File: src/rtl/ram_arb_pkg.sv
// Shared types and constants for the two-port RAM sequencing controller.
// Consumed by ram_arb_grant and ram_arbiter.
`timescale 1ns/1ps
package ram_arb_pkg;

  localparam int DEF_ADDR_W = 9;
  localparam int DEF_DATA_W = 32;

  localparam logic PORT_CPU = 1'b0;
  localparam logic PORT_IO  = 1'b1;

  typedef enum logic [1:0] {
    IDLE   = 2'd0,
    ACCESS = 2'd1,
    DONE   = 2'd2
  } state_e;

  // Returns {write, read}; exactly one bit is set for any access.
  function automatic logic [1:0] access_strobes(input logic we);
    return {we, ~we};
  endfunction

endpackage

File: src/rtl/ram_arb_grant.sv
// Picks the winning port among pending requests.
// RAM_ARB_RR_EN selects round-robin; otherwise port 0 has fixed priority.
`timescale 1ns/1ps
module ram_arb_grant
  import ram_arb_pkg::*;
(
  input  logic clk,
  input  logic clr,
  input  logic req0,
  input  logic req1,
  input  logic advance,
  output logic winner
);

`ifdef RAM_ARB_RR_EN
  logic last_r;

  // Remember the last granted port; reset to PORT_IO so port 0 wins first.
  always_ff @(posedge clk) begin
    if (clr) begin
      last_r <= PORT_IO;
    end else if (advance) begin
      last_r <= winner;
    end else begin
      last_r <= last_r;
    end
  end

  // On contention hand the grant to the port that did not win last time.
  always_comb begin
    winner = PORT_CPU;
    if (req0 && req1) begin
      winner = ~last_r;
    end else if (req1) begin
      winner = PORT_IO;
    end else begin
      winner = PORT_CPU;
    end
  end
`else
  logic unused_s;
  assign unused_s = ^{clk, clr, advance};

  // Port 0 wins whenever it is requesting.
  always_comb begin
    winner = PORT_CPU;
    if (req1 && !req0) begin
      winner = PORT_IO;
    end else begin
      winner = PORT_CPU;
    end
  end
`endif

endmodule

File: src/rtl/ram_arbiter.sv
// Shares one 512x32 RAM between a CPU port and an I/O port, one access at a time.
// Define RAM_ARB_RR_EN for round-robin arbitration (default: port 0 priority).
`timescale 1ns/1ps
module ram_arbiter
  import ram_arb_pkg::*;
#(
  parameter int ADDR_W = DEF_ADDR_W,
  parameter int DATA_W = DEF_DATA_W
) (
  input  logic              clk,
  input  logic              clr,
  input  logic              p0_req,
  input  logic              p0_we,
  input  logic [ADDR_W-1:0] p0_addr,
  input  logic [DATA_W-1:0] p0_wdata,
  output logic              p0_ack,
  output logic [DATA_W-1:0] p0_rdata,
  input  logic              p1_req,
  input  logic              p1_we,
  input  logic [ADDR_W-1:0] p1_addr,
  input  logic [DATA_W-1:0] p1_wdata,
  output logic              p1_ack,
  output logic [DATA_W-1:0] p1_rdata,
  output logic              ram_read,
  output logic              ram_write,
  output logic [ADDR_W-1:0] ram_addr,
  output logic [DATA_W-1:0] ram_wdata,
  input  logic [DATA_W-1:0] ram_rdata,
  output logic              busy,
  output logic              grant_id
);

  state_e            state_r, state_next_s;
  logic              advance_s, winner_s;
  logic              grant_r, grant_s;
  logic              we_r, we_s;
  logic [ADDR_W-1:0] addr_r, addr_s;
  logic [DATA_W-1:0] wdata_r, wdata_s;
  logic              ram_read_r, ram_read_s, ram_write_r, ram_write_s;
  logic              p0_ack_r, p0_ack_s, p1_ack_r, p1_ack_s;
  logic [DATA_W-1:0] p0_rdata_r, p0_rdata_s, p1_rdata_r, p1_rdata_s;
  logic              busy_r, busy_s;

  assign advance_s = (state_r == IDLE) && (p0_req || p1_req);

  ram_arb_grant u_grant (
    .clk     (clk),
    .clr     (clr),
    .req0    (p0_req),
    .req1    (p1_req),
    .advance (advance_s),
    .winner  (winner_s)
  );

  // State register.
  always_ff @(posedge clk) begin
    if (clr) begin
      state_r <= IDLE;
    end else begin
      state_r <= state_next_s;
    end
  end

  // Next-state logic: a fixed three-cycle walk once a request is taken.
  always_comb begin
    state_next_s = IDLE;
    case (state_r)
      IDLE: begin
        if (p0_req || p1_req) begin
          state_next_s = ACCESS;
        end else begin
          state_next_s = IDLE;
        end
      end
      ACCESS:  state_next_s = DONE;
      DONE:    state_next_s = IDLE;
      default: state_next_s = IDLE;
    endcase
  end

  // Output logic: next values for every registered output.
  always_comb begin
    p0_ack_s   = 1'b0;
    p1_ack_s   = 1'b0;
    p0_rdata_s = p0_rdata_r;
    p1_rdata_s = p1_rdata_r;
    busy_s     = (state_next_s != IDLE);

    if (advance_s) begin
      grant_s = winner_s;
      if (winner_s == PORT_IO) begin
        we_s    = p1_we;
        addr_s  = p1_addr;
        wdata_s = p1_wdata;
      end else begin
        we_s    = p0_we;
        addr_s  = p0_addr;
        wdata_s = p0_wdata;
      end
    end else begin
      grant_s = grant_r;
      we_s    = we_r;
      addr_s  = addr_r;
      wdata_s = wdata_r;
    end

    if (state_next_s == ACCESS) begin
      {ram_write_s, ram_read_s} = access_strobes(we_s);
    end else begin
      {ram_write_s, ram_read_s} = 2'b00;
    end

    // RAM read data is valid during DONE, one cycle after the read strobe.
    if (state_r == DONE) begin
      if (grant_r == PORT_IO) begin
        p1_ack_s = 1'b1;
        if (!we_r) begin
          p1_rdata_s = ram_rdata;
        end else begin
          p1_rdata_s = p1_rdata_r;
        end
      end else begin
        p0_ack_s = 1'b1;
        if (!we_r) begin
          p0_rdata_s = ram_rdata;
        end else begin
          p0_rdata_s = p0_rdata_r;
        end
      end
    end else begin
      p0_ack_s = 1'b0;
      p1_ack_s = 1'b0;
    end
  end

  // Output and transaction registers; clr abandons any access in flight.
  always_ff @(posedge clk) begin
    if (clr) begin
      grant_r     <= 1'b0;
      we_r        <= 1'b0;
      addr_r      <= {ADDR_W{1'b0}};
      wdata_r     <= {DATA_W{1'b0}};
      ram_read_r  <= 1'b0;
      ram_write_r <= 1'b0;
      p0_ack_r    <= 1'b0;
      p1_ack_r    <= 1'b0;
      p0_rdata_r  <= {DATA_W{1'b0}};
      p1_rdata_r  <= {DATA_W{1'b0}};
      busy_r      <= 1'b0;
    end else begin
      grant_r     <= grant_s;
      we_r        <= we_s;
      addr_r      <= addr_s;
      wdata_r     <= wdata_s;
      ram_read_r  <= ram_read_s;
      ram_write_r <= ram_write_s;
      p0_ack_r    <= p0_ack_s;
      p1_ack_r    <= p1_ack_s;
      p0_rdata_r  <= p0_rdata_s;
      p1_rdata_r  <= p1_rdata_s;
      busy_r      <= busy_s;
    end
  end

  assign p0_ack    = p0_ack_r;
  assign p1_ack    = p1_ack_r;
  assign p0_rdata  = p0_rdata_r;
  assign p1_rdata  = p1_rdata_r;
  assign ram_read  = ram_read_r;
  assign ram_write = ram_write_r;
  assign ram_addr  = addr_r;
  assign ram_wdata = wdata_r;
  assign busy      = busy_r;
  assign grant_id  = grant_r;

endmodule

File: config.mk
export PLATFORM = asap7
export DESIGN_NAME = ram_arbiter
export DESIGN_NICKNAME = d
export VERILOG_FILES = /design/src/rtl/ram_arb_pkg.sv /design/src/rtl/ram_arb_grant.sv /design/src/rtl/ram_arbiter.sv
export SDC_FILE = /design/constraint.sdc
export NUM_CORES = 1
export LEC_CHECK = 0
export ABC_AREA = 1
export BUFFER_PORTS_ARGS = -buffer_cell BUFx2_ASAP7_75t_R
export CORE_AREA = 2 2 17.3 17.5
export CORNER = WC
export CTS_CLUSTER_SIZE = 30
export DETAILED_ROUTE_END_ITERATION = 8
export DIE_AREA = 0 0 19.3 19.5
export PLACE_DENSITY = 0.67
export SLEW_MARGIN = 30
export SYNTH_ARGS = -nofsm -noshare
export SYNTH_HDL_FRONTEND = slang
export SYNTH_SLANG_ARGS = --single-unit
File: constraint.sdc
# times in ps, capacitances in fF
create_clock -name clk -period 1060 [get_ports clk]
set_input_delay 159 -clock clk [delete_from_list [all_inputs] [get_ports clk]]
set_output_delay 159 -clock clk [all_outputs]
set_load 3 [all_outputs]
File: asap7_excerpts/config.mk
# Some lines of asap7/config.mk
# A value set with ?= is a default, which the design's own settings replace.
export DONT_USE_CELLS          = *x1p*_ASAP7* *xp*_ASAP7*
export DONT_USE_CELLS          += SDF* ICG*
export MIN_ROUTING_LAYER       ?= M2
export MIN_CLK_ROUTING_LAYER   ?= M4
export MAX_ROUTING_LAYER       ?= M7
File: asap7_excerpts/tech.lef
# Some lines of asap7/lef/asap7_tech_1x_201209.lef
LAYER M1
  TYPE ROUTING ;
  DIRECTION VERTICAL ;
  PITCH 0.036 ;
  WIDTH 0.018 ;
END M1
LAYER M2
  TYPE ROUTING ;
  DIRECTION HORIZONTAL ;
  WIDTH 0.018 ;
  PITCH 0.045 0.036 ;
END M2
LAYER M3
  TYPE ROUTING ;
  DIRECTION VERTICAL ;
  PITCH 0.036 ;
  WIDTH 0.018 ;
END M3
LAYER M4
  TYPE ROUTING ;
  DIRECTION HORIZONTAL ;
  PITCH 0.048 ;
  WIDTH 0.024 ;
END M4
LAYER M5
  TYPE ROUTING ;
  DIRECTION VERTICAL ;
  PITCH 0.048 ;
  WIDTH 0.024 ;
END M5
LAYER M6
  TYPE ROUTING ;
  DIRECTION HORIZONTAL ;
  PITCH 0.064 ;
  WIDTH 0.032 ;
END M6
LAYER M7
  TYPE ROUTING ;
  DIRECTION VERTICAL ;
  PITCH 0.064 ;
  WIDTH 0.032 ;
  TYPE ROUTING ;
  DIRECTION VERTICAL ;
END M7
# Some lines of asap7/lef/asap7sc7p5t_28_R_1x_220121a.lef
SITE asap7sc7p5t
  CLASS CORE ;
  SIZE 0.054 BY 0.270 ;
END asap7sc7p5t
File: asap7_excerpts/setRC.tcl
# Some lines of asap7/setRC.tcl
# kohm/um and fF/um, for estimates until the routed wires are extracted.
set_layer_rc -layer M2 -resistance 4.62311E-02 -capacitance 1.84542E-01
set_layer_rc -layer M3 -resistance 3.63251E-02 -capacitance 1.53955E-01
set_layer_rc -layer M4 -resistance 2.03083E-02 -capacitance 1.89434E-01
set_layer_rc -layer M5 -resistance 1.93005E-02 -capacitance 1.71593E-01
set_layer_rc -layer M6 -resistance 1.18619E-02 -capacitance 1.76146E-01
set_layer_rc -layer M7 -resistance 1.25311E-02 -capacitance 1.47030E-01
set_wire_rc -signal -resistance 3.23151E-02 -capacitance 1.73323E-01
set_wire_rc -clock -resistance 5.13971E-02 -capacitance 1.44549E-01
File: asap7_excerpts/cells.lib
/* Excerpt of the cell library that the flow read, with its values unchanged. Cells: for some kinds
   of gate, the type with the most instances after synthesis of the first run. Some cells of the
   worst setup path after synthesis of the first run are included. Some of that path's arcs have
   their delay table, in full. Units and nominal conditions, the same in each file, are given once.
   Other cells, attributes and tables are omitted. */
/* asap7/lib/NLDM/asap7sc7p5t_INVBUF_RVT_SS_nldm_220122.lib.gz */
library (asap7sc7p5t_INVBUF_RVT_SS_nldm_211120) {
  delay_model : table_lookup;
  capacitive_load_unit (1,ff);
  leakage_power_unit : "1pW";
  time_unit : "1ps";
  voltage_unit : "1V";
  input_threshold_pct_fall : 50;
  input_threshold_pct_rise : 50;
  nom_temperature : 100;
  nom_voltage : 0.63;
  output_threshold_pct_fall : 50;
  output_threshold_pct_rise : 50;
  slew_lower_threshold_pct_fall : 10;
  slew_lower_threshold_pct_rise : 10;
  slew_upper_threshold_pct_fall : 90;
  slew_upper_threshold_pct_rise : 90;
  operating_conditions (PVT_0P63V_100C) {
    process : 1;
    temperature : 100;
    voltage : 0.63;
  }
  lu_table_template (delay_template_7x7_x1) {
    variable_1 : input_net_transition;
    variable_2 : total_output_net_capacitance;
  }
  cell (BUFx3_ASAP7_75t_R) {
    area : 0.08748;
    pin (Y) {
      direction : output;
      function : "A";
      timing () {
        related_pin : "A";
        timing_sense : positive_unate;
        timing_type : combinational;
        cell_rise (delay_template_7x7_x1) {
          index_1 ("5, 10, 20, 40, 80, 160, 320");
          index_2 ("1.44, 2.88, 5.76, 11.52, 23.04, 46.08, 92.16");
          values ( \
            "21.6123, 25.3873, 32.0785, 44.7256, 69.5331, 118.873, 217.384", \
            "23.3848, 27.1437, 33.8478, 46.5008, 71.3093, 120.657, 219.173", \
            "27.1431, 30.8771, 37.5719, 50.2205, 75.0318, 124.384, 222.905", \
            "33.8486, 37.6256, 44.2903, 56.9299, 81.7746, 131.14, 229.669", \
            "43.5504, 47.4832, 54.324, 67.0602, 91.8163, 141.166, 239.709", \
            "57.0291, 61.3566, 68.4197, 81.1013, 105.991, 155.123, 253.688", \
            "75.1665, 80.082, 87.7301, 100.672, 125.284, 174.562, 273.628" \
          );
        }
      }
    }
    pin (A) {
      direction : input;
      capacitance : 0.587707;
    }
  }
  cell (INVx1_ASAP7_75t_R) {
    area : 0.04374;
    leakage_power () {
      value : 707.158;
    }
    pin (Y) {
      direction : output;
      function : "!A";
    }
    pin (A) {
      direction : input;
      capacitance : 0.578766;
    }
  }
  cell (INVx2_ASAP7_75t_R) {
    area : 0.05832;
    pin (Y) {
      direction : output;
      function : "!A";
      timing () {
        related_pin : "A";
        timing_sense : negative_unate;
        timing_type : combinational;
        cell_rise (delay_template_7x7_x1) {
          index_1 ("5, 10, 20, 40, 80, 160, 320");
          index_2 ("1.44, 2.88, 5.76, 11.52, 23.04, 46.08, 92.16");
          values ( \
            "9.24584, 13.9292, 23.2217, 41.7422, 78.5059, 152.194, 299.513", \
            "10.9434, 15.7006, 24.985, 43.476, 80.2601, 153.899, 301.223", \
            "14.43, 19.3887, 28.6687, 47.0249, 83.9176, 157.628, 304.745", \
            "19.1038, 26.0429, 36.1645, 54.5015, 91.3986, 164.954, 312.827", \
            "25.2373, 34.8508, 49.1032, 69.9361, 106.631, 179.957, 326.987", \
            "33.0349, 46.119, 65.9546, 95.3076, 137.415, 210.504, 357.275", \
            "42.7588, 60.8245, 88.3944, 128.872, 187.182, 271.311, 419" \
          );
        }
      }
    }
    pin (A) {
      direction : input;
      capacitance : 1.10936;
    }
  }
}
/* asap7/lib/NLDM/asap7sc7p5t_OA_RVT_SS_nldm_211120.lib.gz */
library (asap7sc7p5t_OA_RVT_SS_nldm_211120) {
  cell (OAI21x1_ASAP7_75t_R) {
    area : 0.11664;
    leakage_power () {
      value : 1909.21;
    }
    pin (Y) {
      direction : output;
      function : "(!A1 * !A2) + (!B)";
    }
    pin (A1) {
      direction : input;
      capacitance : 1.02824;
    }
    pin (A2) {
      direction : input;
      capacitance : 0.874367;
    }
    pin (B) {
      direction : input;
      capacitance : 1.16756;
    }
  }
}
/* asap7/lib/NLDM/asap7sc7p5t_SEQ_RVT_SS_nldm_220123.lib */
library (asap7sc7p5t_SEQ_RVT_SS_nldm_220123) {
  cell (DFFHQNx1_ASAP7_75t_R) {
    area : 0.2916;
    leakage_power () {
      value : 3148.24;
    }
    pin (QN) {
      direction : output;
      function : "IQN";
    }
    pin (CLK) {
      direction : input;
      capacitance : 0.446638;
    }
    pin (D) {
      direction : input;
      capacitance : 0.524726;
    }
    ff (IQN,IQNN) {
      clocked_on : "CLK";
      next_state : "!D";
    }
  }
}
/* asap7/lib/NLDM/asap7sc7p5t_SIMPLE_RVT_SS_nldm_211120.lib.gz */
library (asap7sc7p5t_SIMPLE_RVT_SS_nldm_211120) {
  lu_table_template (delay_template_7x7_x1) {
    variable_1 : input_net_transition;
    variable_2 : total_output_net_capacitance;
  }
  cell (NOR2x1_ASAP7_75t_R) {
    area : 0.08748;
    pin (Y) {
      direction : output;
      function : "(!A * !B)";
      timing () {
        related_pin : "B";
        timing_sense : negative_unate;
        timing_type : combinational;
        cell_fall (delay_template_7x7_x1) {
          index_1 ("5, 10, 20, 40, 80, 160, 320");
          index_2 ("0.72, 1.44, 2.88, 5.76, 11.52, 23.04, 46.08");
          values ( \
            "10.1934, 13.9223, 20.9734, 34.9962, 62.8774, 118.555, 229.875", \
            "11.8605, 15.5936, 22.746, 36.7519, 64.6009, 120.45, 231.687", \
            "15.4593, 19.281, 26.4083, 40.5106, 68.3756, 124.102, 235.211", \
            "20.5977, 25.8017, 33.9297, 48.0459, 75.9674, 131.651, 242.712", \
            "27.8939, 35.2207, 46.3748, 63.4005, 91.3216, 146.939, 257.706", \
            "38.4387, 48.4326, 64.1508, 87.6635, 122.453, 178.686, 287.481", \
            "53.7454, 67.3051, 89.0294, 120.683, 169.392, 239.551, 352.34" \
          );
        }
      }
    }
    pin (A) {
      direction : input;
      capacitance : 0.940205;
    }
    pin (B) {
      direction : input;
      capacitance : 0.955654;
    }
  }
}
# Word level (Yosys, flattened, before mapping)
# Index checks and enable logic that the tools add are counted.
[classes]
n_mux = 9
n_reduce_logical = 10
bitwise = 5
n_eq_ne = 3
[ops]
columns = ["operator", "n"]
rows = [
  ["32-bit two-way mux", 1],
  ["9-bit two-way mux", 1],
  ["1-bit two-way mux", 6],
  ["3-bit AND reduction", 2],
  ["1-bit inverter", 5],
  ["2-bit by 1-bit == test with 1-bit output, second input constant", 2],
  ["2-bit case mux with 2 select lines", 1],
  ["2-bit OR reduction", 2],
  ["2-bit == test, second input constant", 1],
  ["1-bit logical AND", 2],
  ["2-bit zero test", 1],
  ["2-bit nonzero test", 1],
  ["1-bit zero test", 1],
  ["1-bit logical OR", 1],
]
[word_totals]
out_inout_bits = 111
reg_bits = 114
word_cells = 39
in_bits = 120

# Logic depth before layout (Yosys ltp)
# Gate-level depths: netlist of the first run.
[logic_depth]
ltp_word = 6
depth_mapped = 7

# By module
# Synthesis of the first run repeated with hierarchy kept, for this count alone.
[hier_totals]
hier_cells = 663
area_unflattened_um2 = 90.148
[by_module_without_submodules]
columns = ["mod", "cells_each", "instances", "area_each_um2"]
rows = [
  ["ram_arbiter", 661, 1, 89.944],
  ["ram_arb_grant", 2, 1, 0.204],
]

# Worst setup path after synthesis of the first run
# No wires, ideal clock.
[synth_path]
path_type = "input -> register"
from = "in p0_req"
to = "reg addr_r[0] (netlist: ram_addr[0])"
path_stages = 7
path_slack_ps = 648.6
n_path_buf = 2
t_arrival_ps = 381.4
required_time_ps = 1030.0
setup_time_ps = 30.0
path_cell_list = "BUFx3 -> INVx2 -> AOI21x1 -> INVx2 -> BUFx3 -> NOR2x1 -> NOR2x1"
[synth_via]
elab_chain_len = 4
word_cells_on_any_way = 6
cone_classes = "mux (2); reduce/logical (4)"
[synth_rtl]
columns = ["element", "line", "text"]
rows = [
  ["start: declaration", "ram_arbiter.sv:12", "input logic p0_req,"],
  ["1-bit zero test", "ram_arb_grant.sv:47", "if (req1 && !req0) begin"],
  ["1-bit logical AND", "ram_arb_grant.sv:47", ""],
  ["1-bit two-way mux", "ram_arb_grant.sv:47", ""],
  ["9-bit two-way mux", "ram_arbiter.sv:91", "if (winner_s == PORT_IO) begin"],
  ["end signal: assignment", "ram_arbiter.sv:141", "addr_r <= {ADDR_W{1'b0}};"],
  ["end signal: assignment", "ram_arbiter.sv:153", "addr_r <= addr_s;"],
  ["end: declaration", "ram_arbiter.sv:37", "logic [ADDR_W-1:0] addr_r, addr_s;"],
]
# Parallel ways exist; a longest one is shown, timed or not.
# A chain may end at the register's enable or synchronous reset.

# Final worst setup path of the first run
[layout_path]
from = "reg grant_r (netlist: grant_id)"
to = "out grant_id"
[layout_rtl]
columns = ["element", "line", "text"]
rows = [
  ["start: declaration", "ram_arbiter.sv:35", "logic grant_r, grant_s;"],
  ["start signal: assignment", "ram_arbiter.sv:151", "grant_r <= grant_s;"],
  ["end: declaration", "ram_arbiter.sv:30", "output logic grant_id"],
]
# No word-level cell between the ends.

# Use of the excerpt's cells after synthesis of the first run
[synth_cells_by_type]
columns = ["cell_type", "n", "area_um2"]
rows = [
  ["INVx1", 158, 6.911],
  ["OAI21x1", 147, 17.146],
  ["DFFHQNx1", 114, 33.242],
  ["NOR2x1", 85, 7.436],
  ["BUFx3", 6, 0.525],
  ["INVx2", 2, 0.117],
  ["other types (11)", 233, 26.623],
  ["total", 745, 92.000],
]

# Slew, load and delay along the worst setup path after synthesis of the first run
# No wires, ideal clock.
[synth_path_start]
path_type = "input -> register"
input_arrival_ps = 159.0
[synth_path_arcs]
columns = ["cell_type", "arc", "edges", "input_slew_ps", "fanout", "load_cap_fF", "arc_delay_ps"]
rows = [
  ["BUFx3", "A -> Y", "fall -> fall", 0.0, 6, 4.03, 28.8],
  ["INVx2", "A -> Y", "fall -> rise", 20.9, 4, 3.33, 21.2],
  ["AOI21x1", "A2 -> Y", "rise -> fall", 28.1, 8, 5.80, 39.4],
  ["INVx2", "A -> Y", "fall -> rise", 62.4, 6, 4.26, 36.9],
  ["BUFx3", "A -> Y", "rise -> rise", 45.3, 10, 9.56, 54.0],
  ["NOR2x1", "B -> Y", "rise -> fall", 51.4, 1, 0.94, 24.5],
  ["NOR2x1", "A -> Y", "fall -> rise", 23.3, 1, 0.52, 17.7],
]
[synth_capture]
t_arrival_ps = 381.4
required_time_ps = 1030.0
path_slack_ps = 648.6

==> out/metrics.cfg, run 1 <==
[outcome]
outcome=complete, no violations

[drt]
wl_m3_microns=887
drc=0
routed_wl_microns=2207
via_per_inst=6.043
wire_per_inst_microns=2.028
route.m4.wl_microns=362
dr.pass1.iters=4
ant_nets=0
vias=6575
maxUsedRoutingLayer=M5
wl_m2_microns=840
drt_iter0_drc=92

[global_route]
grtUsageTotal_pct=7.111
grt_max_degree=53
grt_pass1_vias=6121
gr-total-overflow=0
grt_pass1_wl_microns=3397

[setup_path]
path_class=reg -> out
startpoint_type=flip-flop
path_cells=INVx5 > BUFx2
worst-path-buf-inv=2
worstPathArrival_ps=506
crit_family=buffers and inverters
critPathMaxStageDelay_ps=170
reg2reg_slack_ps=537
end_kind=output pin
critical_path_required_ps=901
worstPathMaxFanout=46
cpMaxStageDelayCell=DFFHQNx3

[cts]
hold_buffers=0
numCtsBuffers=17
cts_sinks=114
cts_setup_buffers=0
cts_max_path_buffers=2
cts_tree=done
cts_root_buf=BUFx4
clk_pin_slew_ps=21
cts_resized=0
clock_latency_ps=121
cts_max_level=4

[timing]
fin_tns_setup_ps=0
final-setup-viol-count=0
finalCritPeriodShare_pct=62.70
max_freq_mhz=1505
slew_headroom_pct=35.24
min_period_ps=664.6
drv_slew=0
clock-skew-final_ps=7.500
worst_pin_slew_ps=207.2
hold_violations=0
rsz0062_at_grt=no

[cells_and_area]
nets=1083
nFillCells=1229
antenna_cells=0
area_growth_syn_to_layout_pct=28.99
fin_util_pct=51.54
drive_gt1_share_pct=30.23
regArea_sq_um=33.27
multiInputGateArea_sq_um=47.63

[synth]
syn_area_sq_um=92.00
yosysWarnings=1
ys_seq_elements=114
syn_area_per_cell_sq_um=0.1235
yosysSeqAreaShare_pct=36.13
syn_inst=745
syn-num-nets=865
synth_cell_types=17

[floorplanning]
start_util_pct=39.96
die_h_microns=19.50
dieArea_sq_um=376.4
rows=56
fp.dieW_microns=19.30
ios=231
core_sq_um=230.2

[min_path]
hold_path_class=in -> reg

[place]
numPortBuffers=230
place.gp.congestion=0.5456
place.detailed.hpwl_microns=1708

[pwr]
max-vdd-ir-drop_uv=938.9
p_leak_uw=1.447
powerDensity_nw_per_um2=2612

[flow_run]
maxCapViolCount=0

## logic make-up (layout without fill, tap and decap cells)
| logic type | Yosys count | count (layout) | share of synthesized area (%) |
|---|---|---|---|
| buf+inv | 215 | 446 | 12.09 |
| flops | 114 | 114 | 36.13 |
| compound gates | 216 | 216 | 27.35 |
| simple gates | 200 | 200 | 24.42 |
## state kept, by name (all words and copies together), names as in the netlist
name / cells
busy: 1
grant_id: 1
p0_ack: 1
p0_rdata: 32
p1_ack: 1
p1_rdata: 32
ram_addr: 9
ram_read: 1
ram_wdata: 32
ram_write: 1
state_r: 2
we_r: 1
## cells in the final DEF (no fill, tap or decap), types with 2 or more instances in the layout
master    count
OAI21x1     147
BUFx2       234
BUFx24        2
BUFx6f        3
BUFx10       27
NAND3x1      65
INVx5         3
OA21x2        2
BUFx4f        3
BUFx16f       5
NAND2x1      45
BUFx5         3
AOI21x1      65
DFFHQNx1    113
AND4x1        2
BUFx3         3
INVx1       156
BUFx4         2
NOR2x1       85
## power breakdown
part	leakage [uW]	total [uW]	switching (uW)	internal, uW
combinational	1.02	63.8	39.8	23.0
clock	0.127	135	42.0	92.4
sequential	0.303	112	2.33	109
total	1.45	310	84.1	224
## per-stage QoR
| stage | worst slack, ps | instances | power, uW | hold WS (ps) | cell area [sq um] |
|---|---|---|---|---|---|
| 5_1_grt | 372.1 | 1088 | 319.5 | 74.80 | 118.7 |
| 4_1_cts | 395.4 | 1080 | 310.7 | 79.07 | 116.5 |
| 3_5_place_dp | 425.8 | 1048 | 177.4 | 92.94 | 110.3 |
| 2_1_floorplan | 648.6 | 745 | 158.5 | 108.2 | 92.00 |
| 3_3_place_gp | 385.5 | 1040 | 175.8 | 92.14 | 108.8 |
| 6_report | 395.4 | 1088 | 310.0 | 81.86 | 118.7 |
## metal layers
| layer | vias to the layer above | GRT usage, % |
|---|---|---|
| M1 | 2754 | - |
| M2 | 3339 | 15.14 |
| M3 | 378 | 11.79 |
| M4 | 104 | 6.037 |
| M5 | 0 | 2.553 |
| M6 | 0 | 0 |
| M7 | - | 0 |
## cell usage after synthesis (all sizes together)
cell type,instances,area [sq um]
INV,160,7.028
OAI21,147,17.15
DFFHQN,114,33.24
NOR2,85,7.436
AOI21,65,7.582
NAND3,65,10.42
BUF,55,4.097
NAND2,45,3.937
AND4,2,0.2041
OA21,2,0.2041
AND2,1,0.08748
AND3,1,0.08748
AO21,1,0.08748
NOR3,1,0.2916
OAI22,1,0.1458
## layout make-up
class | instances | area share, %
Sequential cell | 114 | 28.04
Multi-Input combinational cell | 416 | 40.14
Clock buffer | 30 | 5.062
Inverter | 160 | 6.045
Timing Repair Buffer | 254 | 17.82
Clock inverter | 2 | 0.1474
Tap cell | 112 | 2.752
## final timing paths
check / endpoint / start / depth (start not counted)
setup / recovery: grant_id / grant_id / 2
hold / removal: p0_rdata[31] / ram_rdata[31] / 3
setup reg to reg: p1_rdata[31] / grant_id / 5
hold reg to reg: p0_rdata[0] / p0_rdata[0] / 3
## worst min-delay path, delay by kind of cell
kind / cells / cell delay (ps)
simple gates: 1 / 23
compound gates: 1 / 14
buf+inv: 1 / 27
(Power assumes the default switching activity.)
==> run 2, diff against run 1 <==
PLACE_DENSITY = 0.7   (was 0.67)
clock period = 540 ps   (was 1060 ps; I/O delays follow)
==> run 2 against run 1 <==
Compared with the run above: first-iteration DRC count shrank 22%; highest routed layer unchanged; critical path type unchanged; critical endpoint unchanged; worst setup slack lost 340 ps; clock power grew 110%.
==> out/metrics.cfg, run 2 (same netlist as run 1, synthesis figures left out) <==
[outcome]
outcome=complete, no violations

[drt]
drc=0
routed_wl_microns=2220
wire_per_inst_microns=2.024
wl_m3_microns=891
vias=6660
wl_m2_microns=854
dr.pass1.iters=3
route.m4.wl_microns=371
ant_nets=0
drt_iter0_drc=72
via_per_inst=6.071

[setup_path]
end_kind=output pin
path_class=reg -> out
path_cells=INVx4 > BUFx2
critical_path_required_ps=459
critPathMaxStageDelay_ps=133
worstPathArrival_ps=405
worstPathMaxFanout=28
cpMaxStageDelayCell=DFFHQNx3
startpoint_type=flip-flop

[cts]
clk_pin_slew_ps=22
cts_resized=0
numCtsBuffers=17
cts_tree=done
clock_latency_ps=122
cts_max_level=4
cts_max_path_buffers=2
cts_root_buf=BUFx4
hold_buffers=1
cts_sinks=114
cts_setup_buffers=0

[timing]
rsz0062_at_grt=no
final-setup-viol-count=0
worst_pin_slew_ps=196.0
drv_slew=0
clock-skew-final_ps=6.780
fin_tns_setup_ps=0
hold_violations=0
max_freq_mhz=2056
min_period_ps=486.5
finalCritPeriodShare_pct=90.09
slew_headroom_pct=38.75

[min_path]
hold_path_class=in -> reg

[pwr]
power_frac_comb_pct=19.9
p_seq_share_pct=34.9
max-vdd-ir-drop_uv=1959
clkPwrFrac_pct=45.1
p_switching_uw=176.4
powerDensity_nw_per_um2=5235
internal_power_uw=445.7
p_leak_uw=1.437
power_switching_share_pct=28.29

[global_route]
grt_pass1_vias=6061
grtUsageTotal_pct=7.048
grt_max_degree=49
grt_pass1_wl_microns=3359
gr-total-overflow=0

[floorplanning]
fp.dieW_microns=19.30
core_sq_um=230.2
start_util_pct=39.96
ios=231
die_h_microns=19.50
dieArea_sq_um=376.4
rows=56

[place]
numPortBuffers=230
placed_area_sq_um=111.3
place.detailed.hpwl_microns=1769
place.gp.congestion=0.5508
placedCellCount=1055

[cells_and_area]
fin_area_sq_um=119.1
nets=1092
area_growth_syn_to_layout_pct=29.48
fin_util_pct=51.74
drive_gt1_share_pct=30.86
layout_common_cells=BUFx2 (242), INVx1 (156), OAI21x1 (147)
finalNonFillerCells=1097
antenna_cells=0
layout_commonest_cell=BUFx2

[flow_run]
maxCapViolCount=0

## run 2: layout make-up
| cell class | count | area, sq um |
|---|---|---|
| Clock inverter | 9 | 1.050 |
| Clock buffer | 23 | 5.759 |
| Multi-Input combinational cell | 416 | 47.63 |
| Inverter | 160 | 7.130 |
| Timing Repair Buffer | 263 | 21.01 |
| Fill cell | 1146 | 111.1 |
| Tap cell | 112 | 3.266 |
| Sequential cell | 114 | 33.27 |
## run 2: power groups by stage
stage	combinational, uW	clock [uW]	sequential [uW]
after floorplan	86.7	0	223
after global placement	120	0	224
after detailed placement	125	0	224
after CTS	125	285	218
after global routing	131	292	218
final	124	282	218
## run 2: worst paths after layout
path	end	depth (start not counted)	slack, ps	from
min reg2reg	p0_rdata[0]	3	92	p0_rdata[0]
max reg2reg	ram_wdata[12]	6	136	state_r[1]
max	grant_id	2	54	grant_id
min	p1_rdata[26]	3	7	ram_rdata[26]
## run 2: through the flow
stage | worst slack (ps) | total power, uW | hold WS, ps
after CTS | 43.64 | 627.4 | 2.571
after floorplan | 182.9 | 310.2 | 98.66
after global routing | 35.44 | 641.9 | 0.001402
after global placement | 85.49 | 344.4 | 92.26
after detailed placement | 136.7 | 348.9 | 92.95
final | 53.51 | 623.6 | 6.692
## run 2: per-layer routing
layer / vias to the layer above / part of all wire [%] / track usage, %
M7: - / 0 / 0
M2: 3405 / 38 / 14.72
M4: 102 / 17 / 6.183
M6: 0 / 0 / 0
M3: 381 / 40 / 11.84
M5: 0 / 4.6 / 2.448
M1: 2772 / - / -
## run 2: critical path, delay by kind of cell, from the launching register on
| family | cells | cell delay, ps |
|---|---|---|
| buf+inv | 2 | 147 |
| flops | 1 | 133 |
==> run 3, diff against run 2 <==
PLACE_DENSITY = 0.68   (was 0.7)
==> run 3 against run 2 <==
Compared with the run above: utilization shrank 0.67 points; clock skew fell by 0.31 ps; total power decreased by 4.6%; register-to-register slack got worse by 16 ps; cell count is 0.82% lower; clock power shrank 9.6%; non-clock buffer count fell by 9; sequential cell count did not move; worst setup slack better by 38 ps; highest routed layer unchanged.
==> out/metrics.cfg, run 3 (same netlist as run 1, synthesis figures left out) <==
[cts]
clock_latency_ps=120
cts_resized=0
clk_pin_slew_ps=21
cts_sinks=114
cts_max_level=4
numCtsBuffers=17
cts_max_path_buffers=2
cts_root_buf=BUFx4
cts_tree=done

[pwr]
p_leak_uw=1.412
powerDensity_nw_per_um2=5058
power_switching_share_pct=27.60
internal_power_uw=429.1
p_seq_share_pct=36.6
power_frac_comb_pct=20.6
p_switching_uw=164.1
max-vdd-ir-drop_uv=1894
power_uw=594.6
clkPwrFrac_pct=42.8

[cells_and_area]
antenna_cells=0
nets=1083
drive_gt1_share_pct=30.23
layout_commonest_cell=BUFx2
area_growth_syn_to_layout_pct=27.80
finalNonFillerCells=1088
layout_common_cells=BUFx2 (235), INVx1 (156), OAI21x1 (147)
nFillCells=1186

[drt]
routed_wl_microns=2167
drt_iter0_drc=90
route.m4.wl_microns=366
ant_nets=0
via_per_inst=6.060
dr.pass1.iters=2
wl_m3_microns=865
drc=0
vias=6593
wl_m2_microns=823
wire_per_inst_microns=1.992

[global_route]
grtUsageTotal_pct=6.909
grt_max_degree=65
grt_pass1_wl_microns=3298
grt_pass1_vias=6099
gr-total-overflow=0

[floorplanning]
core_sq_um=230.2
start_util_pct=39.96
die_h_microns=19.50
fp.dieW_microns=19.30
rows=56
ios=231
dieArea_sq_um=376.4

[setup_path]
worstPathMaxFanout=22
startpoint_type=flip-flop
critical_path_required_ps=459
path_class=reg -> out
critPathMaxStageDelay_ps=117
worst-path-buf-inv=2
path_cells=INVx4 > BUFx2
crit_family=buffers and inverters
end_kind=output pin
cpMaxStageDelayCell=DFFHQNx3
worstPathArrival_ps=368

[timing]
hold_violations=0
drv_slew=0
finalCritPeriodShare_pct=83.09
fin_ws_ps=91.32
slew_headroom_pct=31.28
rsz0062_at_grt=no
fin_tns_setup_ps=0
max_freq_mhz=2229
clock-skew-final_ps=6.475
worst_pin_slew_ps=219.9
holdWs_ps=7.808
min_period_ps=448.7
final-setup-viol-count=0

[outcome]
outcome=complete, no violations

[place]
numPortBuffers=230
place.gp.congestion=0.5461
placedCellCount=1053
place.detailed.hpwl_microns=1727
dp_slack_ps=116.2

[flow_run]
maxCapViolCount=0

[min_path]
hold_path_class=in -> reg

## run 3: cell count changes in the layout (fill, tap and decap cells not counted), moves of 2 or more
cell,change
BUFx2,-7
BUFx10,+3
BUFx12f,-3
BUFx24,-3
BUFx6f,+3
BUFx4f,+2
INVx3,-2
INVx6,-2
## run 3: worst paths after layout
kind	startpoint	endpoint	slack, ps	cells after the start
setup / recovery	grant_id	grant_id	91	2
hold / removal	ram_rdata[24]	p0_rdata[24]	8	3
setup reg to reg	state_r[1]	p1_rdata[30]	119	7
hold reg to reg	p1_rdata[17]	p1_rdata[17]	92	3
## run 3: metrics by stage
step | area [sq um] | util, %
after CTS | 116.9 | 50.75
after global routing | 117.6 | 51.06
after floorplan | 92.00 | -
after global placement | 110.0 | 47.78
after detailed placement | 110.9 | 48.16
final | 117.6 | 51.06
## run 3: layout make-up
cell class	instances	area, sq um	share of cell area [%]
multi-input combinational	416	47.63	40.51
tap	112	3.266	2.778
clock buffer	29	5.715	4.861
inverter	160	7.130	6.064
clock inverter	3	0.2479	0.2108
sequential	114	33.27	28.30
timing repair buffer	254	20.31	17.27
## run 3: layer usage
layer / GRT usage (%) / vias up / share of wire (%)
M1: - / 2754 / -
M2: 14.50 / 3334 / 38
M3: 11.44 / 398 / 40
M4: 6.142 / 107 / 17
M5: 2.458 / 0 / 5.2
M6: 0 / 0 / 0
M7: 0 / - / 0
## run 3: power by group through the flow
stage                     registers [uW]  clock network, uW  logic [uW]
after global placement               224                  0         121
after detailed placement             224                  0         123
after global routing                 218                266         129
after CTS                            218                258         123
after floorplan                      223                  0        86.7
final                                218                255         122
## run 3: timing repair
action,4_1_cts,5_1_grt
hold endpoints to repair,0,1
endpoints found under the setup margin,0,0
setup buffers,0,0
hold buffers,0,1
## run 3: worst register-to-register path: cells and delay by family (launching register included)
kind	cells	stage delay, ps
AOI/OAI and AO/OA	2	54
DFF	1	106
and+or+nand+nor	1	30
buffers and inverters	4	200
